## src/rtl/serial_subtractor.sv

```systemverilog
// serial_subtractor: bit-serial unsigned a - b, LSB first, one full-subtractor
// cell and a single borrow flop. Start/done handshake; result held in diff/bout.
module serial_subtractor #(
    parameter int WIDTH = 4
) (
    input  logic             clk,
    input  logic             rst_n,
    input  logic             start,
    input  logic [WIDTH-1:0] a,
    input  logic [WIDTH-1:0] b,
    output logic             busy,
    output logic             done,
    output logic [WIDTH-1:0] diff,
    output logic             bout
);

    localparam int CNT_W = (WIDTH > 2) ? $clog2(WIDTH) : 1;
    localparam logic [CNT_W-1:0] LAST = CNT_W'(WIDTH - 1);

    typedef enum logic [1:0] {
        S_IDLE  = 2'd0,
        S_SHIFT = 2'd1,
        S_DONE  = 2'd2
    } state_t;

    state_t           r_state;
    state_t           w_next;
    logic [WIDTH-1:0] r_ra;
    logic [WIDTH-1:0] r_rb;
    logic [WIDTH-1:0] r_res;
    logic             r_br;
    logic [CNT_W-1:0] r_cnt;

    logic             w_accept;
    logic             w_last;
    logic             w_d;
    logic             w_br_nxt;

    // New operands are only taken when no operation is in flight.
    assign w_accept = start && ((r_state == S_IDLE) || (r_state == S_DONE));
    assign w_last   = (r_state == S_SHIFT) && (r_cnt == LAST);

    // Full-subtractor cell on the current LSBs.
    assign w_d      = r_ra[0] ^ r_rb[0] ^ r_br;
    assign w_br_nxt = (~r_ra[0] & r_rb[0]) | (~(r_ra[0] ^ r_rb[0]) & r_br);

    assign busy = (r_state == S_SHIFT);
    assign done = (r_state == S_DONE);

    // State register.
    always_ff @(posedge clk or negedge rst_n) begin
        if (!rst_n) begin
            r_state <= S_IDLE;
        end else begin
            r_state <= w_next;
        end
    end

    // Next-state decode: accept in IDLE/DONE, leave SHIFT after the last bit.
    always_comb begin
        w_next = r_state;
        case (r_state)
            S_IDLE:  w_next = start ? S_SHIFT : S_IDLE;
            S_SHIFT: w_next = w_last ? S_DONE : S_SHIFT;
            S_DONE:  w_next = start ? S_SHIFT : S_IDLE;
            default: w_next = S_IDLE;
        endcase
    end

    // Operand/result shifting; diff and bout only change on the final bit step.
    always_ff @(posedge clk or negedge rst_n) begin
        if (!rst_n) begin
            r_ra  <= '0;
            r_rb  <= '0;
            r_res <= '0;
            r_br  <= 1'b0;
            r_cnt <= '0;
            diff  <= '0;
            bout  <= 1'b0;
        end else if (w_accept) begin
            r_ra  <= a;
            r_rb  <= b;
            r_res <= '0;
            r_br  <= 1'b0;
            r_cnt <= '0;
        end else if (r_state == S_SHIFT) begin
            r_ra  <= r_ra >> 1;
            r_rb  <= r_rb >> 1;
            r_res <= {w_d, r_res[WIDTH-1:1]};
            r_br  <= w_br_nxt;
            r_cnt <= r_cnt + 1'b1;
            if (w_last) begin
                diff <= {w_d, r_res[WIDTH-1:1]};
                bout <= w_br_nxt;
            end
        end
    end

endmodule

```

## config.mk

```make
export PLATFORM = asap7
export DESIGN_NAME = serial_subtractor
export DESIGN_NICKNAME = d
export VERILOG_FILES = /design/src/rtl/serial_subtractor.sv
export SDC_FILE = /design/constraint.sdc
export NUM_CORES = 1
export LEC_CHECK = 0
export ABC_CLOCK_PERIOD_IN_PS = 215
export BUFFER_PORTS_ARGS = -buffer_cell BUFx2_ASAP7_75t_R
export CORE_MARGIN = 0.75
export CORE_UTILIZATION = 50
export CORNER = BC
export CTS_CLUSTER_SIZE = 8
export DETAILED_ROUTE_END_ITERATION = 6
export PLACE_DENSITY = 0.73
export SLEW_MARGIN = 0
export SYNTH_ARGS = -nofsm -noshare
export SYNTH_HDL_FRONTEND = slang
export SYNTH_SLANG_ARGS = --single-unit
```

## constraint.sdc

```tcl
# times in ps, capacitances in fF
create_clock -name clk -period 215 [get_ports clk]
set_input_delay 21.5 -clock clk [delete_from_list [all_inputs] [get_ports clk]]
set_output_delay 21.5 -clock clk [all_outputs]
set_load 5 [all_outputs]
```

==> results of run 1 <==
-- Yosys cell counts --
library cell	instances	area (sq um)
AND2x2_ASAP7_75t_R	3	0.262
AND3x1_ASAP7_75t_R	8	0.700
AND4x1_ASAP7_75t_R	6	0.612
AO21x1_ASAP7_75t_R	3	0.262
AO21x2_ASAP7_75t_R	2	0.204
AO221x1_ASAP7_75t_R	5	0.729
AO22x1_ASAP7_75t_R	2	0.262
AO32x1_ASAP7_75t_R	4	0.467
AOI21x1_ASAP7_75t_R	4	0.467
AOI221x1_ASAP7_75t_R	1	0.204
BUFx2_ASAP7_75t_R	3	0.219
BUFx4f_ASAP7_75t_R	1	0.117
BUFx6f_ASAP7_75t_R	3	0.437
DFFASRHQNx1_ASAP7_75t_R	21	7.96
FAx1_ASAP7_75t_R	1	0.204
INVx1_ASAP7_75t_R	20	0.875
INVx2_ASAP7_75t_R	1	0.0583
INVx3_ASAP7_75t_R	1	0.0729
NAND2x1_ASAP7_75t_R	2	0.175
NOR2x1_ASAP7_75t_R	2	0.175
NOR2x2_ASAP7_75t_R	1	0.146
OA211x2_ASAP7_75t_R	1	0.117
OA21x2_ASAP7_75t_R	1	0.102
OR2x2_ASAP7_75t_R	1	0.0875
OR3x1_ASAP7_75t_R	1	0.0875
OR3x2_ASAP7_75t_R	1	0.102
TIEHIx1_ASAP7_75t_R	1	0.0437
-- layout make-up --
cell class                 instances  area [sq um]  share of cell area
tie                               21         0.919              0.0503
inverter                          22          1.01              0.0551
timing repair buffer              21          1.55              0.0847
sequential                        21          7.96               0.436
tap                               40          1.17              0.0639
clock buffer                       4         0.292              0.0160
multi-input combinational         49          5.37               0.294
-- metrics by stage --
| stage | cell area [sq um] | util |
|---|---|---|
| final | 18.3 | 0.620 |
| after global routing | 18.3 | 0.620 |
| after floorplan | 16.0 | - |
| after detailed placement | 17.7 | 0.602 |
| after CTS | 18.2 | 0.617 |
| after global placement | 17.7 | 0.602 |
-- cell families (layout without fill, tap and decap cells) --
group | Yosys count | count (layout)
AO/OA/AOI/OAI | 23 | 23
other | 1 | 21
AND/OR/NAND/NOR | 25 | 25
adder cells (fa/ha/maj) | 1 | 1
buffers and inverters | 29 | 47
flip-flops | 21 | 21
-- worst max-delay path by stage --
stage	start	endpoint	slack [ps]	cells past startpoint
floorplan	r_rb[0]	diff[3]	78	4
global placement	r_state[1]	diff[2]	61	3
detailed placement	r_state[1]	diff[0]	57	3
CTS	r_state[1]	busy	19	2
global route	r_state[1]	done	12	3
finish	r_state[1]	busy	17	2
-- metal layers --
layer | share of wire | up-vias | wire, microns
M7 | 0 | - | 0
M2 | 0.39 | 566 | 93
M3 | 0.49 | 69 | 117
M4 | 0.071 | 19 | 17
M1 | - | 390 | -
M5 | 0.042 | 0 | 10
M6 | 0 | 0 | 0
-- flip-flops by register name (all words and copies together), names as in the netlist --
register	count
bout	1
diff	4
r_br	1
r_cnt	2
r_ra	4
r_rb	4
r_res	3
r_state	2
-- power by group --
group / internal (W) / switching (W) / total, W
combinational: 0.000138 / 0.000186 / 0.000323
clock: 0.0000249 / 0.0000428 / 0.0000678
sequential: 0.000231 / 0.0000500 / 0.000281
total: 0.000393 / 0.000279 / 0.000672
-- critical path: stages, from the launching register on --
cell,delay (ps)
DFFASRHQNx1_ASAP7_75t_R,80
AND2x2_ASAP7_75t_R,38
BUFx2_ASAP7_75t_R,23
-- timing repair --
item                      in CTS  in global routing
hold endpoints to repair      22                  1
hold buffers                   2                  1
setup buffers                  0                  0
==> results.txt, run 1 <==
* Outcome: completed
- In this run the critical register-to-register path is launched from r_state[1].
- Syn avg cell area: 0.151 sq um
* Post-DP HPWL: 176 microns
- Headroom to the max-slew limit came out at 0.729.
- After clock tree synthesis, the repair step resized 0 gates.
- Sequential share of the synthesized area: 0.526
- The initial utilization of the core area, before any placement, comes to 0.514.
* Kind of launch point of the worst setup path: register
- Post-Route Hold Slack: 3.25 ps
* Largest net degree at the start of global routing: 22
- Post-synthesis cell count: 100
- TritonCTS built the clock tree.
- Total Wirelength: 240 microns
* Relative area change from synthesis to final layout: 20.5%
* Unrepaired setup endpoints after global routing: no
- Aggregate global-route resource usage: 0.0625
* ANT cells: 0
* GR M3 Demand/Resource: 0.120
- Across the VDD grid, the largest voltage drop is 14.5 mV.
- Synthesis instantiated 27 different standard cells from the library.
* Clock insertion delay at the later pin of the skew report: 34 ps
- In this run the power density over the cells is 36800 nW/um^2.
* Setup slack after layout: 17.4 ps
* Syn Std Cell Area: 15.1 sq um
- Fill cells in the final layout number 166.
- Register-to-Register Path Depth: 3
- Of the total synthesized cell area, the portion taken by XOR and XNOR cells is 0.
- After the first detailed-routing iteration, the DRC count stood at 40.
- Across the run, the number of max-cap violations was 0.
* Root Buffer Master: BUFx2_ASAP7_75t_R
- In this run the remaining antenna-violating nets after routing total 0.
- Count of buffers from port buffering: 17
* Setup-violating endpoint count in the final report: 0
- Worst reg2reg path endpoint: diff[0]
* Clock Path Buffers: 2
- Setup skew after layout: 2.52 ps
- Critical Setup Path Class: reg -> out
* Count of vias placed by the detailed router: 1044
* Final-report max-slew violation count: 0
- For this run, global-route usage on M4 was measured as 0.0161.
- Die height: 7.00 microns
- Setup slack on the worst reg-to-reg path comes out at 53 ps.
* Post-layout net count: 151
- Final weighted congestion in routability-driven placement: 0.461
- DR pass1 iterations: 2
- Measured along the x axis, the die boundary spans 7.00 microns.
- For the worst setup path, the data required time is 194 ps.
- Peak clock frequency supported by timing: 5060 MHz
- The synthesized-area fraction occupied by ao, oa, aoi and oai cells came to 0.186.
* Setup TNS: 0 ps
* Fraction of M2 tracks used by global routing: 0.148
- The clock net in this run drives a total of 21 sinks.
- The completed layout was analyzed and its total power is 0.000672 W.
- Transition at the pin with the smallest max-transition slack: 86.6 ps
* Number of cells after detailed placement: 171
- Fraction of the mapped netlist area in adder cells: 0.0135
- In the final layout, the share of cells above drive strength 1 is 0.268.
* Aggregate global routing overflow: 0
- The synthesized design contains 21 register bits.
* Floorplan Core Area: 29.5 sq um
- STA puts the critical path data arrival time at 176 ps.
- Prior to clock tree synthesis, the placed netlist has a worst setup slack of 56.9 ps.
- Number of CTS-inserted buffers: 3
- STA classifies the critical path endpoint as a primary output.
* Peak fanout along the critical path: 15
- Std-Cell Rows: 20
* Count of endpoints failing hold in the final timing report: 0
* Most used cells in the layout excluding fill and tap cells: BUFx2_ASAP7_75t_R (24), DFFASRHQNx1_ASAP7_75t_R (21), TIEHIx1_ASAP7_75t_R (21)
* Via count of the first global-routing pass: 949
- In the routed design, unresolved DRC markers number 0.
- In the finished design, the share of the clock period the worst path needs comes to 0.919.
- Via-to-Cell Ratio: 5.87
- Routed wire per std cell: 1.35 microns
- Floorplan die area: 49.1 sq um
* Synth warn: 1
* Post-CTS clock slew at the launch and capture registers of the worst setup and hold paths: 25 ps
- The library cell used most frequently in the layout, excluding fill and tap cells, is BUFx2_ASAP7_75t_R.
* Leakage: 7.22 nW
- Clock period minus worst slack: 198 ps
- Once layout is complete, the cells apart from fillers number 178.
- Simple logic cell fraction of the synthesized area: 0.155
- Pin placement for this block handled 18 I/O pins.
- First-pass GRT wire length: 400 microns
* Path class of the lowest-slack min-delay path: in -> async
- After synthesis, the largest family of logic cells by area is compound AO/OA/AOI/OAI gates.
- CTS built an H-tree with a depth of 1.
* Top Usage Layer GRT: M2
Power figures use the tool's default switching activity.
==> run 2, diff against run 1 <==
--- a/config.mk
+++ b/config.mk
@@ -5,8 +5,8 @@
 export SDC_FILE = /design/constraint.sdc
 export NUM_CORES = 1
 export LEC_CHECK = 0
-export ABC_CLOCK_PERIOD_IN_PS = 215
 export BUFFER_PORTS_ARGS = -buffer_cell BUFx2_ASAP7_75t_R
+export CORE_ASPECT_RATIO = 1.5
 export CORE_MARGIN = 0.75
 export CORE_UTILIZATION = 50
 export CORNER = BC
==> results.txt, run 2 (synthesized netlist as in run 1, its figures left out) <==
- Fraction of M2 tracks used by global routing: 0.140 (-0.00753)
* Number of cells upsized or downsized after cts: 0 (unchanged)
* Endpoint type of the worst setup path: primary output
* Capturing element of the worst setup path: busy
* Start point of the critical path: r_state[0]
* Clock insertion delay at the later pin of the skew report: 35 ps (about the same)
- The fill cell total of the finished layout is 158 (-4.8%).
- The worst setup path is launched from a register.
- H-tree depth reported by CTS: 1 (unchanged)
- The remaining antenna violation count after routing is 0 (unchanged).
- The global-route wire length before repair was 427 microns (+6.8%).
- Leakage: 7.18 nW (-0.60%)
* Most frequent standard cell in the layout excluding fill and tap cells: BUFx2_ASAP7_75t_R
* Clock period minus worst slack: 203 ps (+5.67 ps)
* Top Usage Layer GRT: M3
- Via count of the first global-routing pass: 983 (+3.6%)
- The total power per unit cell area was 36500 nW/um^2 (-0.88%).
- The worst clock skew on the final layout is 3.04 ps (+0.520 ps).
* Critical Setup Path Class: reg -> out
- The vertical extent of the die is 8.24 microns (+18%).
- Setup TNS: 0 ps (unchanged)
* Relative area change from synthesis to final layout: 21.6%
- The violation count after the first detailed-route iteration was 14 (-65%).
- The average vias per placed instance came to 5.63 (-4.1%).
* CTS tree: done
- The library cells used most frequently in the layout, excluding fill and tap cells, are BUFx2_ASAP7_75t_R (23), DFFASRHQNx1_ASAP7_75t_R (21), TIEHIx1_ASAP7_75t_R (21).
* Hold-fix buffer count after cts: 2 (unchanged)
- The number of failing hold endpoints at the final stage came to 0 (unchanged).
- Setup repair after global routing left no endpoint under its margin.
- Peak clock frequency supported by timing: 4920 MHz (-2.8%)
- ANT cells: 0 (unchanged)
- Number of cells on the worst hold path: 2
- Transition at the pin with the smallest max-transition slack: 85.6 ps (-1.03 ps)
- The number of buffers inserted to repair setup after CTS is 0 (unchanged).
* Reported max-cap violation count: 0 (unchanged)
- The fraction of layout cells with a size suffix above 1 was 0.263 (-0.00534).
* Path class of the lowest-slack min-delay path: in -> reg
* DIE WIDTH: 5.99 microns (-14%)
* Top-level I/O count: 18 (unchanged)
- Aggregate global-route resource usage: 0.0691 (+0.00662)
* Peak fanout along the critical path: 13 (-2)
- The final setup violation count is 0 (unchanged).
* DR pass1 iterations: 4 (+2)
- The placeable core region is 29.0 sq um (-1.4%).
- The run finished with clean final reports.
- Clock Path Buffers: 2 (unchanged)
* Count of buffers from port buffering: 17 (unchanged)
- Startpoint of the most critical register-to-register path: r_state[1]
- In this run the critical register-to-register path is captured at diff[0].
- Post-layout net count: 150 (-0.66%)
- In the final layout, the registers with the most flip-flops are diff x4, r_ra x4, r_rb x4.
- Count of vias placed by the detailed router: 1041 (-0.29%)
- The M4 track demand over resource in global routing came to 0.0204 (+0.00427).
* Floorplan die area: 49.4 sq um (+0.69%)
* Total power of the final layout: 0.000672 W (about the same)
- Post-DP HPWL: 193 microns (+10%)
- The worst relative slew slack was 0.733 (+0.00322).
* Register-to-Register Path Depth: 3 (unchanged)
- Worst R2R Setup Slack: 52 ps (about the same)
- The largest net degree at the start of global routing was 22 (unchanged).
- The clock edge transition at the registers on the reported setup and hold paths is 26 ps (about the same).
* Data required, critical path: 194 ps (about the same)
- The number of pins exceeding their max-slew limit in the final report was 0 (unchanged).
- GR M3 Demand/Resource: 0.149 (+0.0289)
- The aggregate routed wire length is 247 microns (+2.9%).
- Final weighted congestion in routability-driven placement: 0.503 (+9.2%)
- Post-route clock period utilization: 0.946 (+0.0264)
- Startpoint of the most critical hold path: a[3]
- Residual DRC: 0 (unchanged)
- The TritonCTS buffer count came to 3 (unchanged).
- Worst IR drop on VDD: 9.60 mV (-34%)
* WP data arrival: 182 ps (+6 ps)
- The effective utilization at floorplan came to 0.522 (+0.00724).
- Root Buffer Master: BUFx2_ASAP7_75t_R
* TritonCTS Sinks: 21 (unchanged)
* Routed wire per std cell: 1.34 microns (-0.98%)
- The number of placement rows was 24 (+20%).
* Aggregate global routing overflow: 0 (unchanged)
## run 2: cell types whose count changed in the layout (fill, tap and decap cells not counted), sizes merged
cell,change
BUF,-1
## run 2: worst min-delay path by stage
stage and to:
2_1_floorplan bout, 3_3_place_gp r_cnt[0], 3_5_place_dp r_cnt[0], 4_1_cts r_ra[3], 5_1_grt r_ra[3], 6_report r_ra[3]
## run 2: final cells by class
cell class,instances,area (sq um),area share
clock buffers,4,0.292,0.0158
inverters,22,1.01,0.0546
multi-input cells,49,5.37,0.291
flip-flops and latches,21,7.96,0.432
well taps,48,1.40,0.0760
tie cells,21,0.919,0.0499
repair buffers,20,1.47,0.0800
## run 2: layer usage
metal	share of wire	vias up	routed length, microns
M7	0	-	0
M6	0	0	0
M1	-	388	-
M5	0.020	0	5
M3	0.55	75	135
M4	0.097	6	24
M2	0.33	572	82
## run 2: critical path, stage by stage, from the launching register on
cell	delay, ps
DFFASRHQNx1_ASAP7_75t_R	66
INVx2_ASAP7_75t_R	28
AND2x2_ASAP7_75t_R	28
BUFx2_ASAP7_75t_R	23
## run 2: where the power goes
| group | switching, W | leakage, nW | total (W) | internal (W) |
|---|---|---|---|---|
| clock | 0.0000439 | 0.174 | 0.0000689 | 0.0000250 |
| sequential | 0.0000570 | 2.36 | 0.000288 | 0.000231 |
| combinational | 0.000178 | 4.65 | 0.000315 | 0.000137 |
| total | 0.000279 | 7.18 | 0.000672 | 0.000393 |
## run 2: through the flow
| step | instance area (sq um) | setup WS [ps] | cells | hold slack [ps] | util |
|---|---|---|---|---|---|
| CTS | 18.4 | 12.9 | 185 | 0.629 | 0.634 |
| global route | 18.4 | 5.35 | 185 | 0.103 | 0.634 |
| global placement | 18.0 | 56.7 | 179 | 32.2 | 0.619 |
| finish | 18.4 | 11.7 | 185 | 0.740 | 0.634 |
| detailed placement | 18.0 | 54.4 | 179 | 32.2 | 0.619 |
| floorplan | 16.0 | 78.1 | 120 | 4.60 | - |
==> run 3, diff against run 2 <==
--- a/config.mk
+++ b/config.mk
@@ -6,7 +6,7 @@
 export NUM_CORES = 1
 export LEC_CHECK = 0
 export BUFFER_PORTS_ARGS = -buffer_cell BUFx2_ASAP7_75t_R
-export CORE_ASPECT_RATIO = 1.5
+export CORE_ASPECT_RATIO = 1.1
 export CORE_MARGIN = 0.75
 export CORE_UTILIZATION = 50
 export CORNER = BC
==> results.txt, run 3 (synthesized netlist as in run 1, its figures left out) <==
- The placeable core region came to 29.7 sq um (+2.3%).
- The number of pins exceeding their max-slew limit in the final report came to 0 (unchanged).
- The x dimension of the die is 6.75 microns (+13%).
- Setup Buffers After CTS: 0 (unchanged)
* Setup skew after layout: 3.19 ps (+0.148 ps)
- The leakage dissipation came to 7.22 nW (+0.61%).
- The post-route standard cell area excluding fillers was 18.3 sq um (-0.55%).
* Post-layout net count: 151 (+0.67%)
* Placed Instance Area: 17.8 sq um (-0.97%)
- Count of buffers from port buffering: 17 (unchanged)
- The design internal power came to 0.000393 W (about the same).
- The clock latency on the worst-skew pair is 35 ps (about the same).
* Pwr/cell area: 36400 nW/um^2 (-0.24%)
- The fraction of power spent switching nets came to 0.410 (-0.00487).
- Setup TNS: 0 ps (unchanged)
* Top-level I/O count: 18 (unchanged)
* Peak clock frequency supported by timing: 5060 MHz (+2.8%)
* Kind of launch point of the worst setup path: register
- The register-to-register setup slack came to 53 ps (about the same).
- Aggregate global-route resource usage: 0.0624 (-0.00664)
- Slew HR: 0.737 (+0.00418)
* Top Registers: diff x4, r_ra x4, r_rb x4
* CTS tree: done
- The depth of the most critical reg-to-reg path came to 3 (unchanged).
- Data required, critical path: 194 ps (about the same)
- Number of cells upsized or downsized after cts: 0 (unchanged)
- Layout fillers: 146 (-7.6%)
- The overflow left after global routing came to 0 (unchanged).
- The run finished with clean final reports.
- Post-CTS clock slew at the launch and capture registers of the worst setup and hold paths: 26 ps (about the same)
* Die height: 7.27 microns (-12%)
- Critical Setup Path Class: reg -> out
- The effective utilization at floorplan was 0.510 (-0.0115).
* Hold-fix buffer count after cts: 2 (unchanged)
- The aggregate routed wire length came to 220 microns (-11%).
- Via-to-Cell Ratio: 5.76 (+2.3%)
* Relative area change from synthesis to final layout: 20.9%
- Net Sw Power: 0.000273 W (-2.0%)
* Post-DP HPWL: 165 microns (-14%)
- Setup repair after global routing left no endpoint under its margin.
- Floorplan die area: 49.1 sq um (-0.64%)
- Worst IR drop on VDD: 15.1 mV (+58%)
* Final weighted congestion in routability-driven placement: 0.460 (-8.6%)
- The detailed-router iteration count before antenna repair is 2 (-2).
- The slew of the pin with the lowest slew margin came to 84.2 ps (-1.34 ps).
- Largest net degree at the start of global routing: 22 (unchanged)
- Via count of the first global-routing pass: 908 (-7.6%)
- The time the final worst path needs with I/O delays and setup came to 198 ps (-5.57 ps).
- Number of CTS-inserted buffers: 3 (unchanged)
* Most frequent standard cell in the layout excluding fill and tap cells: BUFx2_ASAP7_75t_R
- The total via count after detailed routing is 1036 (-0.48%).
- Area of the multi-input gates: 5.37 sq um (unchanged)
- First-pass GRT wire length: 373 microns (-13%)
- The detailed-route wire length per cell was 1.22 microns (-8.5%).
- Storage cell area: 7.96 sq um (unchanged)
* Sequential fraction of design power: 0.419 (-0.009)
* Std-Cell Rows: 21 (-13%)
* H-tree depth reported by CTS: 1 (unchanged)
* Share of final-layout standard cells stronger than drive strength 1: 0.268 (+0.00534)
* Worst reg2reg path endpoint: diff[3]
- WP data arrival: 176 ps (-6 ps)
- The combinational power share came to 0.479 (+0.010).
- Endpoint type of the worst setup path: primary output
- The CTS sink count is 21 (unchanged).
- Setup-violating endpoint count in the final report: 0 (unchanged)
- The DRC violations left was 0 (unchanged).
* Peak fanout along the critical path: 15 (+2)
* Reported max-cap violation count: 0 (unchanged)
- The number of failing hold endpoints at the final stage came to 0 (unchanged).
- The worst hold path belongs to the class in -> async.
- The remaining antenna violation count after routing is 0 (unchanged).
* ANT cells: 0 (unchanged)
- The violation count after the first detailed-route iteration was 48 (+34).
- Clock network fraction of design power: 0.102 (about the same)
* Post-route clock period utilization: 0.920 (-0.0259)
- The deepest clock path buffer count was 2 (unchanged).
* Startpoint of the most critical register-to-register path: r_state[1]
* Most used cells in the layout excluding fill and tap cells: BUFx2_ASAP7_75t_R (24), DFFASRHQNx1_ASAP7_75t_R (21), TIEHIx1_ASAP7_75t_R (21)
* Root Buffer Master: BUFx2_ASAP7_75t_R
run 3: worst max path at each step:
stage / endpoint / startpoint / cells after the start
6_report: busy / r_state[1] / 2
5_1_grt: done / r_state[1] / 3
4_1_cts: busy / r_state[1] / 2
3_5_place_dp: bout / r_state[1] / 3
3_3_place_gp: diff[1] / r_state[1] / 3
2_1_floorplan: diff[3] / r_rb[0] / 4
run 3: power by group through the flow:
stage | registers, W | clock network (W) | logic, W
2_1_floorplan | 0.000273 | 0 | 0.000298
3_3_place_gp | 0.000284 | 0 | 0.000315
3_5_place_dp | 0.000285 | 0 | 0.000318
4_1_cts | 0.000280 | 0.0000699 | 0.000320
5_1_grt | 0.000284 | 0.0000746 | 0.000338
6_report | 0.000279 | 0.0000678 | 0.000319
run 3: final cells by class:
type,instances,area share
clock buffers,4,0.0159
tie cells,21,0.0502
well taps,42,0.0669
inverters,22,0.0549
repair buffers,21,0.0844
flip-flops and latches,21,0.435
multi-input cells,49,0.293
run 3: worst max-delay path: stages, from the launching register on:
cell and delay (ps):
DFFASRHQNx1_ASAP7_75t_R 79, AND2x2_ASAP7_75t_R 37, BUFx2_ASAP7_75t_R 23
run 3: layer usage:
| layer | wire [microns] | vias up | global-route usage |
|---|---|---|---|
| M7 | 0 | - | 0 |
| M6 | 0 | 0 | 0 |
| M5 | 13 | 0 | 0.0338 |
| M4 | 24 | 12 | 0.0189 |
| M3 | 101 | 76 | 0.113 |
| M2 | 80 | 558 | 0.147 |
| M1 | - | 390 | - |
run 3: metrics by stage:
stage | setup WS, ps | instances | util | hold slack (ps) | power (W)
3_5_place_dp | 59.2 | 173 | 0.599 | 32.0 | 0.000603
5_1_grt | 10.8 | 180 | 0.617 | 2.49 | 0.000697
4_1_cts | 18.8 | 179 | 0.614 | 0.0562 | 0.000670
6_report | 17.3 | 180 | 0.617 | 2.58 | 0.000667
2_1_floorplan | 78.1 | 120 | - | 4.60 | 0.000571
3_3_place_gp | 61.3 | 173 | 0.599 | 31.5 | 0.000599
